**src/rtl/dff_serial_tx.sv**
```systemverilog
`default_nettype none
// ============================================================================
// Module   : dff_serial_tx
// Purpose  : Parallel-to-serial bit transmitter. Accepts a WIDTH-bit word over
//            a valid/ready handshake and emits one framed bit per clock:
//            a start bit (~IDLE_LEVEL), the data MSB-first, and a stop bit
//            (IDLE_LEVEL). A frame is exactly WIDTH+2 cycles long. An accept
//            during the stop bit chains the next frame with no idle gap.
//
// Ports    : clk        - system clock, rising edge
//            rst        - synchronous active-high reset
//            din_data   - parallel word, sampled only on an accept edge
//            din_valid  - producer has a word on din_data
//            din_ready  - combinational; high in IDLE/STOP while rst is low
//            dout       - registered serial line
//            dout_frame - registered; high for start, data and stop cycles
//            done       - registered one-cycle pulse during the stop bit
//
// Revision : 1.0 - initial release
// ============================================================================
module dff_serial_tx #(
    parameter int WIDTH      = 8,
    parameter bit IDLE_LEVEL = 1'b0
) (
    input  logic             clk,
    input  logic             rst,
    input  logic [WIDTH-1:0] din_data,
    input  logic             din_valid,
    output logic             din_ready,
    output logic             dout,
    output logic             dout_frame,
    output logic             done
);

    // ------------------------------------------------------------------------
    // Elaboration-time guard: a frame needs at least two data bits so the
    // counter has a non-zero width.
    // ------------------------------------------------------------------------
    generate
        if (WIDTH < 2) begin : g_bad_width
            $error("dff_serial_tx: WIDTH must be >= 2");
        end
    endgenerate

    localparam int                c_CNT_W    = $clog2(WIDTH);
    localparam logic [c_CNT_W-1:0] c_CNT_LOAD = c_CNT_W'(WIDTH - 1);
    localparam logic [c_CNT_W-1:0] c_CNT_ONE  = c_CNT_W'(1);
    localparam logic [c_CNT_W-1:0] c_CNT_ZERO = '0;

    typedef enum logic [1:0] {
        S_IDLE  = 2'd0,
        S_START = 2'd1,
        S_SHIFT = 2'd2,
        S_STOP  = 2'd3
    } state_t;

    state_t             r_state;
    state_t             w_state_nxt;
    logic [WIDTH-1:0]   r_shreg;
    logic [WIDTH-1:0]   w_shreg_nxt;
    logic [c_CNT_W-1:0] r_cnt;
    logic [c_CNT_W-1:0] w_cnt_nxt;
    logic               r_dout;
    logic               w_dout_nxt;
    logic               r_frame;
    logic               w_frame_nxt;
    logic               r_done;
    logic               w_done_nxt;
    logic               w_accept;

    // Ready only when the line is free for a new start bit next cycle; forced
    // low during reset so a colliding word is visibly refused.
    assign din_ready = ((r_state == S_IDLE) || (r_state == S_STOP)) && !rst;
    assign w_accept  = din_valid && din_ready;

    assign dout       = r_dout;
    assign dout_frame = r_frame;
    assign done       = r_done;

    // ------------------------------------------------------------------------
    // Next-state and next-output logic. The outputs are computed for the state
    // being entered, so after the edge the registered outputs match r_state.
    // Entering a SHIFT cycle, dout takes the current MSB and the register
    // shifts at the same edge, so the next MSB is ready for the following bit.
    // ------------------------------------------------------------------------
    always_comb begin
        w_state_nxt = r_state;
        w_shreg_nxt = r_shreg;
        w_cnt_nxt   = r_cnt;
        w_dout_nxt  = IDLE_LEVEL;
        w_frame_nxt = 1'b0;
        w_done_nxt  = 1'b0;

        case (r_state)
            S_IDLE, S_STOP: begin
                if (w_accept) begin
                    w_state_nxt = S_START;
                    w_shreg_nxt = din_data;
                    w_dout_nxt  = ~IDLE_LEVEL;
                    w_frame_nxt = 1'b1;
                end else begin
                    w_state_nxt = S_IDLE;
                end
            end

            S_START: begin
                w_state_nxt = S_SHIFT;
                w_cnt_nxt   = c_CNT_LOAD;
                w_dout_nxt  = r_shreg[WIDTH-1];
                w_shreg_nxt = {r_shreg[WIDTH-2:0], 1'b0};
                w_frame_nxt = 1'b1;
            end

            S_SHIFT: begin
                w_frame_nxt = 1'b1;
                if (r_cnt == c_CNT_ZERO) begin
                    // Last data bit is on the line now; stop bit follows.
                    w_state_nxt = S_STOP;
                    w_dout_nxt  = IDLE_LEVEL;
                    w_done_nxt  = 1'b1;
                end else begin
                    w_cnt_nxt   = r_cnt - c_CNT_ONE;
                    w_dout_nxt  = r_shreg[WIDTH-1];
                    w_shreg_nxt = {r_shreg[WIDTH-2:0], 1'b0};
                end
            end

            default: begin
                w_state_nxt = S_IDLE;
            end
        endcase
    end

    // ------------------------------------------------------------------------
    // State and output registers. Reset wins over a simultaneous accept, so a
    // word offered on a reset edge is dropped and an in-flight frame ends
    // without a done pulse.
    // ------------------------------------------------------------------------
    always_ff @(posedge clk) begin
        if (rst) begin
            r_state <= S_IDLE;
            r_shreg <= '0;
            r_cnt   <= '0;
            r_dout  <= IDLE_LEVEL;
            r_frame <= 1'b0;
            r_done  <= 1'b0;
        end else begin
            r_state <= w_state_nxt;
            r_shreg <= w_shreg_nxt;
            r_cnt   <= w_cnt_nxt;
            r_dout  <= w_dout_nxt;
            r_frame <= w_frame_nxt;
            r_done  <= w_done_nxt;
        end
    end

endmodule
`default_nettype wire

```
**config.mk**
```make
export PLATFORM = asap7
export DESIGN_NAME = dff_serial_tx
export DESIGN_NICKNAME = d
export VERILOG_FILES = /design/src/rtl/dff_serial_tx.sv
export SDC_FILE = /design/constraint.sdc
export NUM_CORES = 1
export LEC_CHECK = 0
export CAP_MARGIN = 20
export CELL_PAD_IN_SITES_DETAIL_PLACEMENT = 1
export CELL_PAD_IN_SITES_GLOBAL_PLACEMENT = 2
export CORE_AREA = 1.2 1.2 6.8 7
export CORNER = TC
export DETAILED_ROUTE_END_ITERATION = 10
export DIE_AREA = 0 0 8 8.2
export DONT_BUFFER_PORTS = 1
export PLACE_DENSITY = 0.84
export SLEW_MARGIN = 40
export SYNTH_ARGS = -nofsm -noshare
export SYNTH_HDL_FRONTEND = slang
export SYNTH_SLANG_ARGS = --single-unit
```
**constraint.sdc**
```tcl
# times in ps, capacitances in fF
create_clock -name clk -period 320 [get_ports clk]
set_input_delay 32 -clock clk [delete_from_list [all_inputs] [get_ports clk]]
set_output_delay 32 -clock clk [all_outputs]
set_load 0.5 [all_outputs]
```
==> reports/results.tsv, run 1 <==
stage	metric	value	unit
synthesis	yosysTopAreaCellShare	0.390	
sta	post-route-period-util	0.819	
synthesis	yosysMostFrequentCell	DFFHQNx1	
sta	tns	0	ps
floorplan	die_w	8	um
floorplan	dieArea	65.6	um^2
synthesis	synth_area_per_cell	0.137	um^2
sta	fin_crit	262	ps
route	ant_nets	0	
synthesis	synthArstFlopShare	0	
floorplan	die_y	8.20	um
global_routing	grt_usage	0.0395	
route	via_per_inst	5.35	
worst_setup_path	critPathMaxStageDelay	80	ps
sta	rsz0062_at_grt	false	
global_routing	overflow	0	
clocking	ctsResizeCount	0	
synthesis	netlist_area	12.0	um^2
sta	fmax	3810	MHz
synthesis	synthCells	87	
sta	hold_viol_final	0	
sta	slew_viol_final	0	
clocking	root_buffer	BUFx2	
worst_setup_path	critPathArrivalTime	230	ps
power_and_ir_drop	power	0.216	mW
route	drtPass1Iterations	3	
place	gp_congestion	0.466	
finish	drive_above_1_share	0.363	
worst_setup_path	worst-path-max-fanout	19	
clocking	clk_pin_slew_worst_paths	29	ps
synthesis	ys_warn_count	1	
place	port_buffers	0	
worst_hold_path	min_path_type	in2reg	
route	drt_iter0_drc	28	
sta	setup-violations-final	0	
synthesis	ys_types	22	
worst_setup_path	worst_ep_required_time	288	ps
global_routing	grt_pass1_vias	736	
worst_setup_path	crit_type	reg2out	
place	hpwlAfterDp	141	um
worst_setup_path	cp-end-kind	output port	
power_and_ir_drop	pwr_density_cell	16400	nW/um^2
floorplan	rows	20	
clocking	ctsHoldBuffers	3	
route	vias	701	
power_and_ir_drop	ir_worst_vdd	6.17	mV
floorplan	core_area	29.7	um^2
route	wl_m2	83	um
worst_setup_path	cp-start-kind	flop	
synthesis	yosysTopAreaCell	DFFHQNx1	
clocking	cts_setup_buffers	0	
place	dp_cells	124	
synthesis	synth.top_cells.by_count	DFFHQNx1, NOR2x1, INVx1	
worst_setup_path	path_buf_inv	1	
flow_run	max-cap-violations	0	
synthesis	synth_nets	98	
clocking	cts_buffer_depth	2	
route	wl_m4	17	um
route	drcViolationCount	0	
sta	relSlewSlack	0.794	
finish	syn_to_final_growth	9.87	%
route	routedWlPerCell	1.45	um
global_routing	grt_pass1_wl	332	um
sta	setup_ws	57.8	ps
clocking	clock_sinks	16	
power_and_ir_drop	p_leak	9.51	nW
clocking	htree_levels	1	
route	dr_wl_m3	80	um
finish	fin_area	13.1	um^2
sta	final.setup_skew	3.42	ps
sta	worstMarginPinSlew	65.9	ps
finish	nets	103	
floorplan	ios	15	
synthesis	ys_seq_elements	16	
outcome	status	complete, no violations	
worst_setup_path	cp_cell_sequence	XOR2x2 -> BUFx3 -> NOR2x1	
route	routed_wl	190	um
finish	num-fill-cells	199	
clocking	cts-buffers-inserted	3	
clocking	clock_latency	44	ps
worst_setup_path	crit_path_top_delay_cell	DFFHQNx1	
synthesis	synth_flop_cell	DFFHQNx1	
finish	layout.cells.non_filler	131	
floorplan	start_util	0.402	
synthesis	synthTopCellsByArea	DFFHQNx1, AOI211x1, NOR2x1, OA211x2, AND2x2	
worst_setup_path	cp_top_family	flip-flops	
place	pre_cts_ws	73.3	ps
place	dpl_cell_area	12.6	um^2
finish	n_antenna_cell	0	
synthesis	synth-seq-area-share	0.390	
clocking	cts_tree	built	
global_routing	grt_start_max_net_pins	20	
metal layers:
layer | global-route usage | part of all wire | vias to the layer above
M7 | 0 | 0 | -
M4 | 0.0248 | 0.089 | 10
M3 | 0.0707 | 0.42 | 25
M2 | 0.0819 | 0.44 | 362
M6 | 0 | 0 | 0
M1 | - | - | 304
M5 | 0.0178 | 0.047 | 0
metrics by stage:
step | hold slack, ps | utilization
detailed placement | 29.1 | 0.423
global route | 4.83 | 0.442
floorplan | 27.7 | -
finish | 6.18 | 0.442
CTS | 5.54 | 0.442
global placement | 29.0 | 0.423
cell families after synthesis:
family	after synthesis	synth area share
compound gates	24	0.259
flops	16	0.390
buf+inv	15	0.0963
fa+ha+maj	1	0.0110
simple gates	30	0.230
xor+xnor	1	0.0134
final cells by class:
type | count | area, um^2 | share of cell area
multi-input combinational | 56 | 6.14 | 0.467
timing repair buffer | 4 | 0.306 | 0.0233
sequential | 16 | 4.67 | 0.355
clock buffer | 4 | 0.335 | 0.0255
inverter | 11 | 0.525 | 0.0400
tap | 40 | 1.17 | 0.0888
sequential cells by signal, indices dropped and copies added (netlist names):
name and flops:
r_shreg 8, r_cnt 3, r_state 2, done 1
dout 1, dout_frame 1
cell usage in the layout (no fill, tap or decap):
master and count:
AO21x1 3, NAND2x1 2, AO32x1 1, NOR2x1 12, AOI21x1 1, XOR2x2 1
AND4x1 1, MAJx2 1, BUFx3 1, DFFHQNx1 16, AOI211x1 7, AND2x2 9
INVx1 10, OA211x2 8, OA21x2 2, NAND2x2 1, BUFx2 6, OR4x2 2
AND3x1 3, BUFx4f 1, INVx4 1, OAI21x1 2
final timing paths:
check	depth (start not counted)	endpoint	from	slack, ps
setup / recovery	3	din_ready	r_state[0]	58
hold / removal	2	r_cnt[0]	rst	6
hold reg to reg	1	r_shreg[5]	r_shreg[5]	57
setup reg to reg	5	r_shreg[0]	r_state[0]	73
where the power goes:
group	internal, mW	switching [mW]	total (mW)
Sequential	0.0845	0.0123	0.0968
Combinational	0.0422	0.0427	0.0849
Clock	0.0154	0.0187	0.0341
Power figures use the tool's default switching activity.
==> run 2, diff against run 1 <==
CORE_AREA = 1.2 1.2 7.1 7.3   (was 1.2 1.2 6.8 7)
DIE_AREA = 0 0 8.3 8.5   (was 0 0 8 8.2)
PLACE_DENSITY = 0.8   (was 0.84)
clock period = 220 ps   (was 320 ps; I/O delays follow)
==> run 2 against run 1 <==
Net effect:
- the run now ends with hold timing, setup timing unresolved
- cell area up 17%
- total power grew 71%
- count of clock-buffer cells in the layout unchanged
- setup slack worse by 59 ps
- via count rose by 20%
- largest power group is now combinational cells
==> reports/results.tsv, run 2 (same netlist as run 1, synthesis figures left out) <==
stage	metric	value	unit	change
route	vias	844		was 701
sta	relSlewSlack	0.842		was 0.794
place	port_buffers	0		unchanged
sta	hold_viol_final	10		was 0
outcome	violations	hold timing, setup timing		
worst_hold_path	min_path_type	in2reg		unchanged
clocking	clock_sinks	16		unchanged
sta	fmax	4530	MHz	
sta	setup_ws	-0.925	ps	was 57.8 ps
worst_hold_path	min_to	r_state[0]		was r_cnt[0]
sta	post-route-period-util	1.00		
flow_run	max-cap-violations	0		unchanged
floorplan	dieArea	70.6	um^2	was 65.6 um^2
global_routing	grt_pass1_vias	895		was 736
worst_setup_path	rrSetupSlack	-0.9	ps	was 73 ps
finish	seqCellArea	4.68	um^2	was 4.67 um^2
place	dp_cells	136		was 124
sta	fin_crit	221	ps	
finish	num-fill-cells	209		was 199
clocking	cts-buffers-inserted	3		unchanged
floorplan	die_w	8.30	um	was 8 um
global_routing	use_m3	0.0903		was 0.0707
global_routing	grt_usage	0.0455		was 0.0395
finish	syn_to_final_growth	28.7	%	was 9.87%
finish	final_common_cell	DFFHQNx1		unchanged
worst_setup_path	worst_ep_required_time	250	ps	was 288 ps
worst_setup_path	cp-start-kind	flop		unchanged
worst_setup_path	timing.rr.end	r_shreg[5]		was r_shreg[0]
sta	rsz0062_at_grt	true		was false
worst_hold_path	hp-start	rst		unchanged
power_and_ir_drop	power	0.369	mW	was 0.216 mW
route	routedWlPerCell	1.52	um	was 1.45 um
power_and_ir_drop	ir_worst_vdd	8.37	mV	was 6.17 mV
sta	setup-violations-final	1		was 0
worst_setup_path	rr_worst_depth	5		unchanged
worst_setup_path	critPathArrivalTime	251	ps	was 230 ps
worst_setup_path	timing.rr.start	r_state[0]		unchanged
sta	hold_ws	-34.7	ps	was 6.18 ps
floorplan	rows	22		was 20
floorplan	core_area	34.6	um^2	was 29.7 um^2
sta	worstMarginPinSlew	50.6	ps	was 65.9 ps
floorplan	die_y	8.50	um	was 8.20 um
worst_setup_path	cp-end-kind	flop		was output port
finish	nets	122		was 103
power_and_ir_drop	pwr_density_cell	24000	nW/um^2	was 16400 nW/um^2
route	ant_nets	0		unchanged
route	drtPass1Iterations	2		was 3
floorplan	start_util	0.345		was 0.402
place	hpwlAfterDp	150	um	was 141 um
clocking	clock_latency	44	ps	about the same
finish	layout.cells.non_filler	154		was 131
clocking	clk_pin_slew_worst_paths	27	ps	was 29 ps
global_routing	grt_pass1_wl	401	um	was 332 um
finish	largest_register_ffs	8		unchanged
global_routing	overflow	0		unchanged
route	drt_iter0_drc	10		was 28
clocking	cts_tree	built		unchanged
route	routed_wl	234	um	was 190 um
sta	final.setup_skew	3.51	ps	was 3.42 ps
worst_setup_path	worst-path-max-fanout	5		was 19
route	drcViolationCount	0		unchanged
finish	n_antenna_cell	0		unchanged
clocking	htree_levels	1		unchanged
outcome	status	finished, violations left		was complete, no violations
global_routing	busiest_layer	M2		unchanged
global_routing	use_m4	0.0165		was 0.0248
finish	drive_above_1_share	0.491		was 0.363
place	gp_congestion	0.472		was 0.466
power_and_ir_drop	p_leak	12.9	nW	was 9.51 nW
global_routing	grt_start_max_net_pins	14		was 20
route	via_per_inst	5.48		was 5.35
clocking	ctsHoldBuffers	6		was 3
floorplan	ios	15		unchanged
clocking	root_buffer	BUFx2		unchanged
clocking	cts_buffer_depth	2		unchanged
worst_hold_path	whs_path_depth	1		was 2
worst_setup_path	crit_type	reg2reg		was reg2out
sta	slew_viol_final	0		unchanged
finish	multiInputGateArea	6.42	um^2	was 6.14 um^2
finish	final_cell_mix	DFFHQNx1, NOR2x1, INVx1, BUFx2		was DFFHQNx1, NOR2x1, INVx1
finish	final_util	0.444		was 0.442
global_routing	grtUsagem2	0.0932		was 0.0819
finish	biggestRegsByFlops	r_shreg: 8 flops, r_cnt: 3 flops, r_state: 2 flops		unchanged
finish	regMostFlops	r_shreg		unchanged
[run 2: cell types whose count changed in the layout (fill, tap and decap cells not counted), moves of 2 or more]
cell    change
BUFx2       +4
BUFx3       +8
BUFx6f      +4
AO21x2      +2
[run 2: stage by stage]
stage	TNS (ps)	hold WS (ps)	setup slack [ps]	area, um^2
after floorplan	-55.6	17.7	-9.51	12.0
after global placement	-21.8	16.1	-3.81	13.4
after detailed placement	-28.3	15.9	-4.32	13.4
after CTS	0	-35.0	0.131	15.0
after global routing	-39.1	-36.9	-6.70	15.4
final	-0.925	-34.7	-0.925	15.4
[run 2: per-layer routing]
layer  vias up  routed length, um
M1         347                  -
M2         453                 93
M3          33                113
M4          11                 15
M5           0                 11
M6           0                  0
M7           -                  0
[run 2: power breakdown]
group	internal [mW]	leakage, nW	switching (mW)
sequential	0.123	3.67	0.0127
combinational	0.107	8.92	0.0813
clock	0.0186	0.273	0.0269
[run 2: what timing repair did]
| item | CTS | global route |
|---|---|---|
| cloned | 2 | 0 |
| endpoints found under the hold margin | 11 | 10 |
| resized for setup | 5 | 5 |
| setup buffers | 5 | 1 |
| pin swaps | 2 | 9 |
| endpoints found under the setup margin | 10 | 10 |
[run 2: area by class of cell]
| type | count | area share |
|---|---|---|
| timing repair buffer | 21 | 0.142 |
| clock buffer | 4 | 0.0190 |
| tap | 44 | 0.0834 |
| inverter | 11 | 0.0341 |
| sequential | 16 | 0.304 |
| multi-input combinational | 58 | 0.417 |
[run 2: worst max-delay path by stage]
stage	depth (start not counted)	to	from
finish	5	r_shreg[5]	r_state[0]
global route	6	r_shreg[4]	r_state[0]
CTS	4	din_ready	r_state[0]
detailed placement	4	r_shreg[1]	r_state[0]
global placement	5	r_shreg[4]	r_state[0]
floorplan	6	r_shreg[2]	r_state[0]
[run 2: worst max-delay path, stage by stage (launching register included)]
cell and delay (ps):
DFFHQNx2 66, XOR2x2 36, BUFx6f 20, AO21x2 30, OA211x2 41, AOI211x1 15
